===== config.mk =====
export PLATFORM = ihp-sg13g2
export DESIGN_NAME = deser_8way
export DESIGN_NICKNAME = d
export VERILOG_FILES = /design/src/rtl/deser_8way.sv
export SDC_FILE = /design/constraint.sdc
export NUM_CORES = 1
export LEC_CHECK = 0
export ABC_AREA = 1
export BUFFER_PORTS_ARGS = -buffer_cell sg13g2_buf_2
export CORE_MARGIN = 20
export CORE_UTILIZATION = 45
export DETAILED_ROUTE_END_ITERATION = 8
export GPL_TIMING_DRIVEN = 0
export PLACE_DENSITY = 0.67
export SYNTH_ARGS = -nofsm -noshare
export SYNTH_HDL_FRONTEND = slang
export SYNTH_SLANG_ARGS = --single-unit
export TNS_END_PERCENT = 1

===== constraint.sdc =====
create_clock -name clk -period 2 [get_ports clk]
set_input_delay 0.4 -clock clk [delete_from_list [all_inputs] [get_ports clk]]
set_output_delay 0.4 -clock clk [all_outputs]
set_load 0.1 [all_outputs]

===== src/rtl/deser_8way.sv =====
// Serial-to-parallel deserializer: assembles N accepted bits into a word and
// reports the AND/OR reductions of that word alongside it.
module deser_8way #(
  parameter int N         = 8,
  parameter bit MSB_FIRST = 1'b0
) (
  input  logic                     clk,
  input  logic                     reset,
  input  logic                     in_bit,
  input  logic                     in_valid,
  output logic                     in_ready,
  output logic [N-1:0]             out_data,
  output logic                     out_valid,
  input  logic                     out_ready,
  output logic                     out_all1,
  output logic                     out_any1,
  output logic [$clog2(N+1)-1:0]   bit_count
);

  localparam int CW = $clog2(N+1);

  typedef enum logic {
    COLLECT = 1'b0,
    FULL    = 1'b1
  } state_t;

  state_t          state_q, state_d;
  logic [N-1:0]    data_q, data_d;
  logic            valid_q, valid_d;
  logic            all1_q, all1_d;
  logic            any1_q, any1_d;
  logic [CW-1:0]   count_q, count_d;
  logic            accept;
  logic            xfer;

  // Map the running bit index onto an output lane for the configured order.
  function automatic logic [CW-1:0] lane_of(input logic [CW-1:0] idx);
    if (MSB_FIRST) begin
      return CW'(N - 1) - idx;
    end else begin
      return idx;
    end
  endfunction

  // Write one bit into the selected lane; indices outside 0..N-1 never match.
  function automatic logic [N-1:0] put_bit(input logic [N-1:0] word,
                                           input logic [CW-1:0] lane,
                                           input logic          b);
    logic [N-1:0] w;
    w = word;
    for (int i = 0; i < N; i++) begin
      if (lane == CW'(i)) begin
        w[i] = b;
      end else begin
        w[i] = word[i];
      end
    end
    return w;
  endfunction

  // Handshake decode and next-state computation for the COLLECT/FULL machine.
  always_comb begin
    in_ready = !reset && ((state_q == COLLECT) || out_ready);
    accept   = in_valid && in_ready;
    xfer     = valid_q && out_ready;

    state_d  = state_q;
    data_d   = data_q;
    valid_d  = valid_q;
    all1_d   = all1_q;
    any1_d   = any1_q;
    count_d  = count_q;

    case (state_q)
      COLLECT: begin
        if (accept) begin
          data_d = put_bit(data_q, lane_of(count_q), in_bit);
          if (count_q == CW'(N - 1)) begin
            state_d = FULL;
            valid_d = 1'b1;
            count_d = CW'(N);
            all1_d  = &data_d;
            any1_d  = |data_d;
          end else begin
            count_d = count_q + CW'(1);
          end
        end else begin
          state_d = COLLECT;
        end
      end
      FULL: begin
        // A new word may start on the same edge the finished one drains.
        if (xfer) begin
          state_d = COLLECT;
          valid_d = 1'b0;
          if (accept) begin
            data_d  = put_bit(data_q, lane_of(CW'(0)), in_bit);
            count_d = CW'(1);
          end else begin
            count_d = CW'(0);
          end
        end else begin
          state_d = FULL;
        end
      end
      default: begin
        state_d = COLLECT;
        valid_d = 1'b0;
        count_d = CW'(0);
      end
    endcase
  end

  // State and registered outputs, with synchronous reset.
  always_ff @(posedge clk) begin
    if (reset) begin
      state_q <= COLLECT;
      data_q  <= '0;
      valid_q <= 1'b0;
      all1_q  <= 1'b0;
      any1_q  <= 1'b0;
      count_q <= '0;
    end else begin
      state_q <= state_d;
      data_q  <= data_d;
      valid_q <= valid_d;
      all1_q  <= all1_d;
      any1_q  <= any1_d;
      count_q <= count_d;
    end
  end

  assign out_data  = data_q;
  assign out_valid = valid_q;
  assign out_all1  = all1_q;
  assign out_any1  = any1_q;
  assign bit_count = count_q;

endmodule

==> results of run 1 <==
[cells in the mapped netlist]
| cell | number | share of area [%] |
|---|---|---|
| nor3_2 | 1 | 0.87 |
| nand2_1 | 40 | 15 |
| buf_8 | 2 | 2.5 |
| a21oi_2 | 1 | 0.77 |
| inv_1 | 16 | 4.6 |
| tiehi | 1 | 0.39 |
| dfrbpq_1 | 16 | 42 |
| nand2_2 | 2 | 1.2 |
| inv_4 | 1 | 0.58 |
| buf_1 | 1 | 0.39 |
| nor2_2 | 5 | 2.9 |
| nand3_1 | 11 | 5.3 |
| nand2b_1 | 2 | 0.97 |
| a21oi_1 | 15 | 7.2 |
| o21ai_1 | 15 | 7.2 |
| nor3_1 | 2 | 0.97 |
| nor2_1 | 18 | 6.9 |
[final cells by class]
type	count	share of cell area (%)
plain buffers	3	2.43
inverters	17	4.37
clock buffers	5	2.02
repair buffers	24	9.30
tie cells	16	5.18
flip-flops and latches	16	35.0
multi-input cells	112	41.7
[cell families (layout without fill, tap and decap cells)]
logic type | count (synthesis) | in the layout | share of synthesized area, %
other | 1 | 16 | 0.386
DFF | 16 | 16 | 41.7
AOI/OAI and AO/OA | 31 | 31 | 15.3
buffers and inverters | 20 | 49 | 8.11
and+or+nand+nor | 81 | 81 | 34.6
[worst max-delay path, delay by kind of cell, from the launching register on]
| kind | cells | cell delay, ns |
|---|---|---|
| AO/OA/AOI/OAI | 1 | 0.13 |
| flip-flops | 1 | 0.19 |
| buffers and inverters | 3 | 0.46 |
[flip-flops by register name (all words and copies together), names as in the netlist]
name       cells
bit_count      4
out_all1       1
out_any1       1
out_data       8
out_valid      1
state_q        1
[per-stage QoR]
stage | cells | hold WS, ns | setup WS, ns | instance area, um^2 | total power (W)
2_1_floorplan | 164 | 0.384 | 0.538 | 1990 | 0.000542
3_3_place_gp | 183 | 0.291 | 0.732 | 2160 | 0.000564
3_5_place_dp | 188 | 0.297 | 0.580 | 2200 | 0.000567
4_1_cts | 193 | 0.312 | 0.615 | 2240 | 0.000688
5_1_grt | 193 | 0.333 | 0.526 | 2240 | 0.000713
6_report | 193 | 0.305 | 0.624 | 2240 | 0.000683
[final timing paths]
check / endpoint / startpoint / slack (ns) / depth (start not counted)
max reg2reg: bit_count[3] / state_q / 0.66 / 9
min: out_data[2] / out_data[2] / 0.31 / 2
min reg2reg: out_data[2] / out_data[2] / 0.31 / 2
max: in_ready / state_q / 0.62 / 4
[per-layer routing]
metal / vias to the layer above / wire length (um)
Metal4: 0 / 66
Metal1: 561 / -
Metal3: 17 / 1590
Metal5: - / 0
Metal2: 439 / 2000
[power by group through the flow]
stage	logic, W	clock network, W	registers [W]
floorplan	0.0000443	0	0.000497
global placement	0.000106	0	0.000458
detailed placement	0.000108	0	0.000458
CTS	0.000109	0.000128	0.000452
global route	0.000117	0.000144	0.000452
finish	0.000108	0.000123	0.000452
==> out/metrics.cfg, run 1 <==
[global_routing]
antenna_found_initial = 0
grt_remaining_overflow = 0
use_metal4_pct = 0
busiest_layer = Metal2
grt_pass1_vias = 1021
grtUsagemetal2_pct = 13.6
grt_pass1_wl_um = 6100
grtUsageTotal_pct = 5.27
grt_max_degree = 9
grt_use_metal3_pct = 8.17

[synth]
syn-cell-area_um2 = 1880
synth_cell_type_count = 17
syn_avg_cell_area_um2 = 12.6
synth-seq-area-share_pct = 41.7
synthCells = 149
synth-warning-count = 1
ys_ff_latch = 16

[power_and_ir_drop]
p_leak_nw = 107
p_clk_share_pct = 18.0
comb_power_share_pct = 15.9
power_switching_w = 0.000163
ir_drop_mv = 2.48
pwr-share-seq_pct = 66.1
power.density_nw_per_um2 = 305
netSwitchingFraction_pct = 23.9
p_int_w = 0.000519

[routing]
routed_wl_um = 3650
drtPass1Iterations = 4
via_per_inst = 5.27
drc_errors = 0
initialDrtViolationCount = 37
vias = 1017
wire_per_inst_um = 18.9
antenna_left = 0

[sta]
drv_fanout = 0
slew_violations = 0
slew_headroom_pct = 90.5
grt_setup_unrepaired = false
finalCritPeriodShare_pct = 68.8
tightest_slew_ns = 0.239
tns_ns = 0
fin_skew_ns = 0.00417
setup_violations = 0
max_clock_freq_ghz = 0.727
hold_viol_final = 0
period_needed_ns = 1.38

[floorplanning]
dieArea_um2 = 10900
io_pins = 21
num_rows = 16
die_x_um = 105
start_util_pct = 48.3
dieHeight_um = 105
well_tap_count = 0
core_um2 = 3890

[clock_network]
ctsResizeCount = 0
cts_tree = built
clock-sinks = 16
clk_path_buf_depth = 2
postCtsSetupBuffers = 0
hold_buffers = 0
root_buffer = buf_2
clk_latency_ns = 0.19
clk_pin_slew_ns = 0.05
htreeDepth = 2
cts_buffers = 5

[finish]
diodes = 0
final_nets = 200
multi_input_area_um2 = 936
postLayoutCoreUtil_pct = 57.6
layout_common_cells = nand2_1 (40), buf_2 (24), nor2_1 (18)
mostFrequentLayoutCell = nand2_1
seq_area_um2 = 784
nFillCells = 242
drive_above_1_share_pct = 18.7
area_growth_pct = 19.3

[worst_setup_path]
crit_arrival_ns = 0.98
start_kind = flip-flop
cpMaxStageDelayCell = buf_2
path_cells = buf_8 > buf_1 > a21oi_2 > buf_2
critPathCaptureType = output port
critPathMaxFanout = 8
criticalPathCategory = flip-flop to output port
worstPathRequired_ns = 1.60
cpPeakStageDelay_ns = 0.24

[place]
port_buffers = 19
dp_hpwl_um = 2900
place.gp.congestion = 0.501

[worst_hold_path]
hold_path.class = flip-flop to flip-flop

[run_status]
status = finished clean

[flow_run]
cap_violations = 0

No activity file was read; power rests on OpenSTA's default activity.
==> run 2: changes to the inputs <==
--- a/config.mk
+++ b/config.mk
@@ -5,13 +5,13 @@
 export SDC_FILE = /design/constraint.sdc
 export NUM_CORES = 1
 export LEC_CHECK = 0
-export ABC_AREA = 1
+export ABC_AREA = 0
 export BUFFER_PORTS_ARGS = -buffer_cell sg13g2_buf_2
 export CORE_MARGIN = 20
 export CORE_UTILIZATION = 45
 export DETAILED_ROUTE_END_ITERATION = 8
 export GPL_TIMING_DRIVEN = 0
-export PLACE_DENSITY = 0.67
+export PLACE_DENSITY = 0.7
 export SYNTH_ARGS = -nofsm -noshare
 export SYNTH_HDL_FRONTEND = slang
 export SYNTH_SLANG_ARGS = --single-unit
==> constraint.sdc (replaced) <==
create_clock -name clk -period 1.2 [get_ports clk]
set_input_delay 0.24 -clock clk [delete_from_list [all_inputs] [get_ports clk]]
set_output_delay 0.24 -clock clk [all_outputs]
set_load 0.1 [all_outputs]
==> out/metrics.cfg, run 2 <==
[clock_network]
clk_path_buf_depth = 2  ; unchanged
clock-sinks = 16  ; unchanged
clk_pin_slew_ns = 0.06  ; was 0.05 ns
cts_buffers = 5  ; unchanged
htreeDepth = 2  ; unchanged
cts_tree = built  ; unchanged
root_buffer = buf_2  ; unchanged
hold_buffers = 0  ; unchanged
clk_latency_ns = 0.19  ; about the same

[power_and_ir_drop]
pwr-share-seq_pct = 64.2  ; was 66.1%
p_clk_share_pct = 20.9  ; was 18.0%
p_leak_nw = 99.1  ; was 107 nW
ir_drop_mv = 5.11  ; was 2.48 mV
power.density_nw_per_um2 = 449  ; was 305 nW/um^2
netSwitchingFraction_pct = 20.2  ; was 23.9%
comb_power_share_pct = 14.9  ; was 15.9%
power_switching_w = 0.000230  ; was 0.000163 W
p_int_w = 0.000908  ; was 0.000519 W

[synth]
syn-cell-area_um2 = 1820  ; was 1880 um^2
synthXorXnorAreaFrac_pct = 0  ; unchanged
synth-seq-area-share_pct = 43.2  ; was 41.7%
synth_mux_area_share_pct = 2.00  ; was 0%
synth.area.top_cells = dfrbpq_1 (43%), a21oi_1 (12%), o21ai_1 (6.0%), nor2_1 (4.4%), nand4_1 (4.2%)  ; was dfrbpq_1 (42%), nand2_1 (15%), a21oi_1 (7.2%), o21ai_1 (7.2%), nor2_1 (6.9%)
syn_avg_cell_area_um2 = 14.9  ; was 12.6 um^2
synth_top_cell_by_area = dfrbpq_1  ; unchanged
synthSimpleGateAreaFrac_pct = 24.7  ; was 34.6%
yosys-top-cells-count = a21oi_1 (25), dfrbpq_1 (16), o21ai_1 (12)  ; was nand2_1 (40), nor2_1 (18), dfrbpq_1 (16), inv_1 (16)
synthCells = 122  ; was 149
ys_ff_latch = 16  ; unchanged
synthDominantCellAreaShare_pct = 43.2  ; was 41.7%
synthFlopType = dfrbpq_1  ; unchanged
yosysMostFrequentCell = a21oi_1  ; was nand2_1
synth_comb_area_leader = simple AND/OR/NAND/NOR gates  ; unchanged
synth-warning-count = 1  ; unchanged
synth-compound-area-share_pct = 22.5  ; was 15.3%
synth_cell_type_count = 27  ; was 17

[place]
place.gp.congestion = 0.494  ; was 0.501
place_inst = 162  ; was 188
port_buffers = 19  ; unchanged
place_ws_ns = -0.127  ; was 0.580 ns
dp_hpwl_um = 2840  ; was 2900 um

[sta]
finalCritPeriodShare_pct = 104
setup_slack_ns = -0.0512  ; was 0.624 ns
fin_skew_ns = 0.00433  ; was 0.00417 ns
max_clock_freq_ghz = 0.799
slew_headroom_pct = 91.1  ; was 90.5%
grt_setup_unrepaired = true  ; was false
tightest_slew_ns = 0.224  ; was 0.239 ns
hold_viol_final = 0  ; unchanged
period_needed_ns = 1.25
drv_fanout = 0  ; unchanged
setup_violations = 3  ; was 0
slew_violations = 0  ; unchanged

[run_status]
status = finished with violations  ; was finished clean
violations = negative setup slack

[global_routing]
grt_pass1_wl_um = 6110  ; was 6100 um
grt_max_degree = 9  ; unchanged
grt_pass1_vias = 1041  ; was 1,021
grtUsagemetal2_pct = 14.2  ; was 13.6%
grt_use_metal3_pct = 7.06  ; was 8.17%
antenna_found_initial = 0  ; unchanged
grt_remaining_overflow = 0  ; unchanged
busiest_layer = Metal2  ; unchanged
use_metal4_pct = 0.779  ; was 0%
grtUsageTotal_pct = 5.24  ; was 5.27%

[floorplanning]
core_um2 = 3830  ; was 3890 um^2
num_rows = 16  ; unchanged
start_util_pct = 47.4  ; was 48.3%
well_tap_count = 0  ; unchanged
dieHeight_um = 104  ; was 105 um
io_pins = 21  ; unchanged
die_x_um = 104  ; was 105 um
dieArea_um2 = 10700  ; was 10,900 um^2

[routing]
drc_errors = 0  ; unchanged
routed_wl_um = 4220  ; was 3650 um
vias = 1151  ; was 1,017
initialDrtViolationCount = 124  ; was 37
antenna_left = 0  ; unchanged
drtPass1Iterations = 4  ; unchanged
via_per_inst = 5.78  ; was 5.27
wire_per_inst_um = 21.2  ; was 18.9 um

[worst_hold_path]
hold_path.class = input pin to flip-flop  ; was flip-flop to flip-flop
hold_end = out_any1  ; was out_data[2]
min_path_cells = 3  ; was 2
hp-start = reset  ; was out_data[2]

[finish]
fin_cells = 199  ; was 193
final_nets = 203  ; was 200
diodes = 0  ; unchanged
mostFrequentLayoutCell = buf_1  ; was nand2_1
area_growth_pct = 39.6  ; was 19.3%
layout_common_cells = buf_1 (31), buf_2 (30), a21oi_1 (23)  ; was nand2_1 (40), buf_2 (24), nor2_1 (18)
drive_above_1_share_pct = 25.1  ; was 18.7%
largest_reg_flops = 8  ; unchanged

[worst_setup_path]
critPathCaptureType = flip-flop  ; was output port
cpMaxStageDelayCell = mux2_1  ; was buf_2
worstPathRequired_ns = 1.26  ; was 1.60 ns
r2r_setup_slack_ns = -0.05  ; was 0.66 ns
path_cells = buf_2 > buf_1 > nor4_2 > mux2_1 > a21oi_2 > nand4_1 > o21ai_1  ; was buf_8 > buf_1 > a21oi_2 > buf_2
cpPeakStageDelay_ns = 0.24  ; about the same
critPathTopFamily = simple AND/OR/NAND/NOR gates  ; was buffers and inverters
critPathMaxFanout = 3  ; was 8
criticalPathCategory = flip-flop to flip-flop  ; was flip-flop to output port
crit_buf_inv = 2  ; was 3
crit_arrival_ns = 1.31  ; was 0.98 ns
reg2regPathDepth = 7  ; was 9
r2r_end = out_all1  ; was bit_count[3]
start_kind = flip-flop  ; unchanged
r2r-start = bit_count[0]  ; was state_q

[flow_run]
cap_violations = 0  ; unchanged

run 2: changes by cell type in the layout (fill, tap and decap cells not counted), moves of 6 or more:
cell,previous run,this run
a21oi_1,15,23
buf_1,6,31
buf_2,24,30
inv_1,16,7
nand2_1,40,1
nand4_1,0,7
nor2_1,18,10
run 2: worst max path at each step:
stage	start	end	slack [ns]	cells past startpoint
CTS	bit_count[2]	out_any1	-0.01	7
finish	bit_count[0]	out_all1	-0.05	7
global route	bit_count[0]	out_any1	-0.12	7
floorplan	bit_count[3]	out_any1	-0.09	5
global placement	bit_count[3]	out_any1	-0.04	5
detailed placement	bit_count[0]	out_any1	-0.13	7
run 2: worst min-delay path: stages:
cell and delay [ns]:
buf_2 0.06, a21o_1 0.07, a21oi_1 0.03
run 2: repair_timing:
action | in CTS | in global routing
setup endpoints to repair | 3 | 4
gates resized for setup | 9 | 10
pin swaps | 15 | 15
setup buffers | 16 | 13
hold endpoints to repair | 0 | 0
run 2: logic make-up (layout without fill, tap and decap cells):
group	Yosys count	count (layout)
AND/OR/NAND/NOR	46	46
other	1	16
flip-flops	16	16
AO/OA/AOI/OAI	43	43
buffers and inverters	14	76
multiplexers	2	2
run 2: per-stage QoR:
| step | cell area [um^2] | hold slack, ns | TNS, ns | util [%] | power, W |
|---|---|---|---|---|---|
| 2_1_floorplan | 1940 | 0.357 | -0.146 | - | 0.000842 |
| 3_3_place_gp | 2110 | 0.287 | -0.0351 | 55.0 | 0.000868 |
| 3_5_place_dp | 2150 | 0.302 | -0.535 | 56.2 | 0.000873 |
| 4_1_cts | 2380 | 0.239 | -0.0111 | 62.1 | 0.00112 |
| 5_1_grt | 2530 | 0.241 | -0.327 | 66.1 | 0.00118 |
| 6_report | 2530 | 0.244 | -0.103 | 66.1 | 0.00114 |
run 2: final cells by class:
cell class                      count  area [um^2]
Fill cell                         186         1300
Multi-Input combinational cell     91          918
Sequential cell                    16          791
Timing Repair Buffer               54          510
Tie cell                           16          116
Buffer                              7         94.3
Clock buffer                        8         67.1
Inverter                            7         38.1
run 2: power by group through the flow:
stage / Combinational, W / Clock, W / Sequential (W)
finish: 0.000169 / 0.000238 / 0.000731
detailed placement: 0.000129 / 0 / 0.000744
CTS: 0.000144 / 0.000247 / 0.000731
global placement: 0.000124 / 0 / 0.000744
floorplan: 0.0000738 / 0 / 0.000768
global route: 0.000181 / 0.000265 / 0.000730
run 2: routing by layer:
layer | wire (um) | vias to the layer above
Metal1 | - | 587
Metal2 | 2220 | 500
Metal3 | 1600 | 64
Metal4 | 399 | 0
Metal5 | 0 | -
==> run 3: changes to the inputs <==
--- a/config.mk
+++ b/config.mk
@@ -11,8 +11,9 @@
 export CORE_UTILIZATION = 45
 export DETAILED_ROUTE_END_ITERATION = 8
 export GPL_TIMING_DRIVEN = 0
-export PLACE_DENSITY = 0.7
+export PLACE_DENSITY = 0.67
+export SKIP_CTS_REPAIR_TIMING = 1
 export SYNTH_ARGS = -nofsm -noshare
 export SYNTH_HDL_FRONTEND = slang
 export SYNTH_SLANG_ARGS = --single-unit
-export TNS_END_PERCENT = 1
+export TNS_END_PERCENT = 30
==> constraint.sdc (replaced) <==
create_clock -name clk -period 1.17 [get_ports clk]
set_input_delay 0.234 -clock clk [delete_from_list [all_inputs] [get_ports clk]]
set_output_delay 0.234 -clock clk [all_outputs]
set_load 0.1 [all_outputs]
==> out/metrics.cfg, run 3 (synthesis gave the netlist of run 2 again) <==
[run_status]
status = finished with violations  ; unchanged
violations = negative setup slack  ; unchanged

[place]
place.gp.congestion = 0.484  ; was 0.494
place_inst = 162  ; unchanged
dp_hpwl_um = 2760  ; was 2840 um
port_buffers = 19  ; unchanged

[floorplanning]
well_tap_count = 0  ; unchanged
dieHeight_um = 104  ; unchanged
start_util_pct = 47.4  ; unchanged
io_pins = 21  ; unchanged
dieArea_um2 = 10700  ; unchanged
num_rows = 16  ; unchanged
die_x_um = 104  ; unchanged
core_um2 = 3830  ; unchanged

[worst_hold_path]
min_path_cells = 3  ; unchanged
hold_path.class = input pin to flip-flop  ; unchanged
hp-start = reset  ; unchanged

[finish]
drive_above_1_share_pct = 28.1  ; was 25.1%
multi_input_area_um2 = 934  ; was 918 um^2
fin_cells = 185  ; was 199
diodes = 0  ; unchanged
area_growth_pct = 37.1  ; was 39.6%
largest_reg_flops = 8  ; unchanged
mostFrequentLayoutCell = buf_2  ; was buf_1
postLayoutCoreUtil_pct = 65.0  ; was 66.1%
nFillCells = 189  ; was 186
seq_area_um2 = 791  ; unchanged
final_nets = 190  ; was 203
layout_common_cells = buf_2 (29), a21oi_1 (23), buf_1 (19)  ; was buf_1 (31), buf_2 (30), a21oi_1 (23)

[clock_network]
root_buffer = buf_2  ; unchanged
clk_latency_ns = 0.19  ; about the same
htreeDepth = 2  ; unchanged
cts_buffers = 5  ; unchanged
clock-sinks = 16  ; unchanged
clk_pin_slew_ns = 0.05  ; was 0.06 ns
cts_tree = built  ; unchanged
clk_path_buf_depth = 2  ; unchanged

[sta]
fin_skew_ns = 0.00585  ; was 0.00433 ns
slew_violations = 0  ; unchanged
tightest_slew_ns = 0.220  ; was 0.224 ns
grt_setup_unrepaired = true  ; unchanged
finalCritPeriodShare_pct = 107  ; was 104%
hold_viol_final = 0  ; unchanged
holdWs_ns = 0.234  ; was 0.244 ns
setup_slack_ns = -0.0804  ; was -0.0512 ns
slew_headroom_pct = 91.2  ; was 91.1%
drv_fanout = 0  ; unchanged
tns_ns = -0.122  ; was -0.103 ns
max_clock_freq_ghz = 0.800  ; was 0.799 GHz
setup_violations = 2  ; was 3
period_needed_ns = 1.25  ; about the same

[global_routing]
grtUsagemetal2_pct = 12.8  ; was 14.2%
grt_remaining_overflow = 0  ; unchanged
grt_max_degree = 9  ; unchanged
grt_pass1_wl_um = 5490  ; was 6110 um
grtUsageTotal_pct = 4.77  ; was 5.24%
grt_use_metal3_pct = 6.96  ; was 7.06%
use_metal4_pct = 0.183  ; was 0.779%
grt_pass1_vias = 955  ; was 1,041
antenna_found_initial = 0  ; unchanged
busiest_layer = Metal2  ; unchanged

[worst_setup_path]
startpoint = bit_count[1]  ; was bit_count[0]
reg2regPathDepth = 7  ; unchanged
start_kind = flip-flop  ; unchanged
cp_common_cell = buf_1
worstPathRequired_ns = 1.23  ; was 1.26 ns
crit_arrival_ns = 1.32  ; was 1.31 ns
critPathCaptureType = flip-flop  ; unchanged
cpPeakStageDelay_ns = 0.21  ; was 0.24 ns
criticalPathCategory = flip-flop to flip-flop  ; unchanged
r2r-start = bit_count[1]  ; was bit_count[0]
crit_buf_inv = 2  ; unchanged
worst-path-stages = 7  ; unchanged
path_cells = buf_1 > buf_1 > nand2b_1 > o21ai_1 > nand4_1 > nor4_2 > a21oi_1  ; was buf_2 > buf_1 > nor4_2 > mux2_1 > a21oi_2 > nand4_1 > o21ai_1
critPathMaxFanout = 5  ; was 3
critPathTopFamily = simple AND/OR/NAND/NOR gates  ; unchanged
cpMaxStageDelayCell = dfrbpq_2  ; was mux2_1

[routing]
drtPass1Iterations = 4  ; unchanged
drc_errors = 0  ; unchanged
via_per_inst = 5.77  ; was 5.78
antenna_left = 0  ; unchanged
vias = 1067  ; was 1,151
initialDrtViolationCount = 75  ; was 124
routed_wl_um = 3930  ; was 4220 um
wire_per_inst_um = 21.2  ; about the same

[power_and_ir_drop]
p_leak_nw = 102  ; was 99.1 nW
power.density_nw_per_um2 = 462  ; was 449 nW/um^2
ir_drop_mv = 3.72  ; was 5.11 mV

[flow_run]
cap_violations = 0  ; unchanged

==> run 3: changes by cell type in the layout (fill, tap and decap cells not counted), sizes merged <==
cell	before	now
buf	69	55
==> run 3: worst paths after layout <==
check / end / slack (ns)
max: out_any1 / -0.08
min: out_any1 / 0.23
max reg2reg: out_any1 / -0.08
min reg2reg: out_all1 / 0.31
==> run 3: where the power goes <==
part | internal (W) | switching, W
Clock | 0.000104 | 0.000124
Sequential | 0.000747 | 0.00000387
Combinational | 0.0000723 | 0.0000988
==> run 3: metrics by stage <==
stage	power [W]	setup WS, ns	instance area, um^2
6_report	0.00115	-0.0804	2490
5_1_grt	0.00119	-0.183	2490
4_1_cts	0.00112	-0.192	2220
3_5_place_dp	0.000895	-0.172	2160
3_3_place_gp	0.000891	-0.0455	2120
2_1_floorplan	0.000864	-0.0123	1950
==> run 3: worst register-to-register path, stage delays in order (launching register included) <==
cell	delay [ns]
dfrbpq_2	0.21
buf_1	0.09
buf_1	0.07
nand2b_1	0.11
o21ai_1	0.20
nand4_1	0.19
nor4_2	0.16
a21oi_1	0.10
==> run 3: cell type report <==
type / count / area share (%)
plain buffers: 7 / 4.15
clock buffers: 7 / 2.41
multi-input cells: 91 / 37.5
repair buffers: 41 / 17.9
inverters: 7 / 1.53
flip-flops and latches: 16 / 31.8
tie cells: 16 / 4.66
==> run 3: layer usage <==
metal   part of all wire (%)  wire, um
Metal4                   6.1       239
Metal5                     0         0
Metal3                    39      1540
Metal2                    55      2150
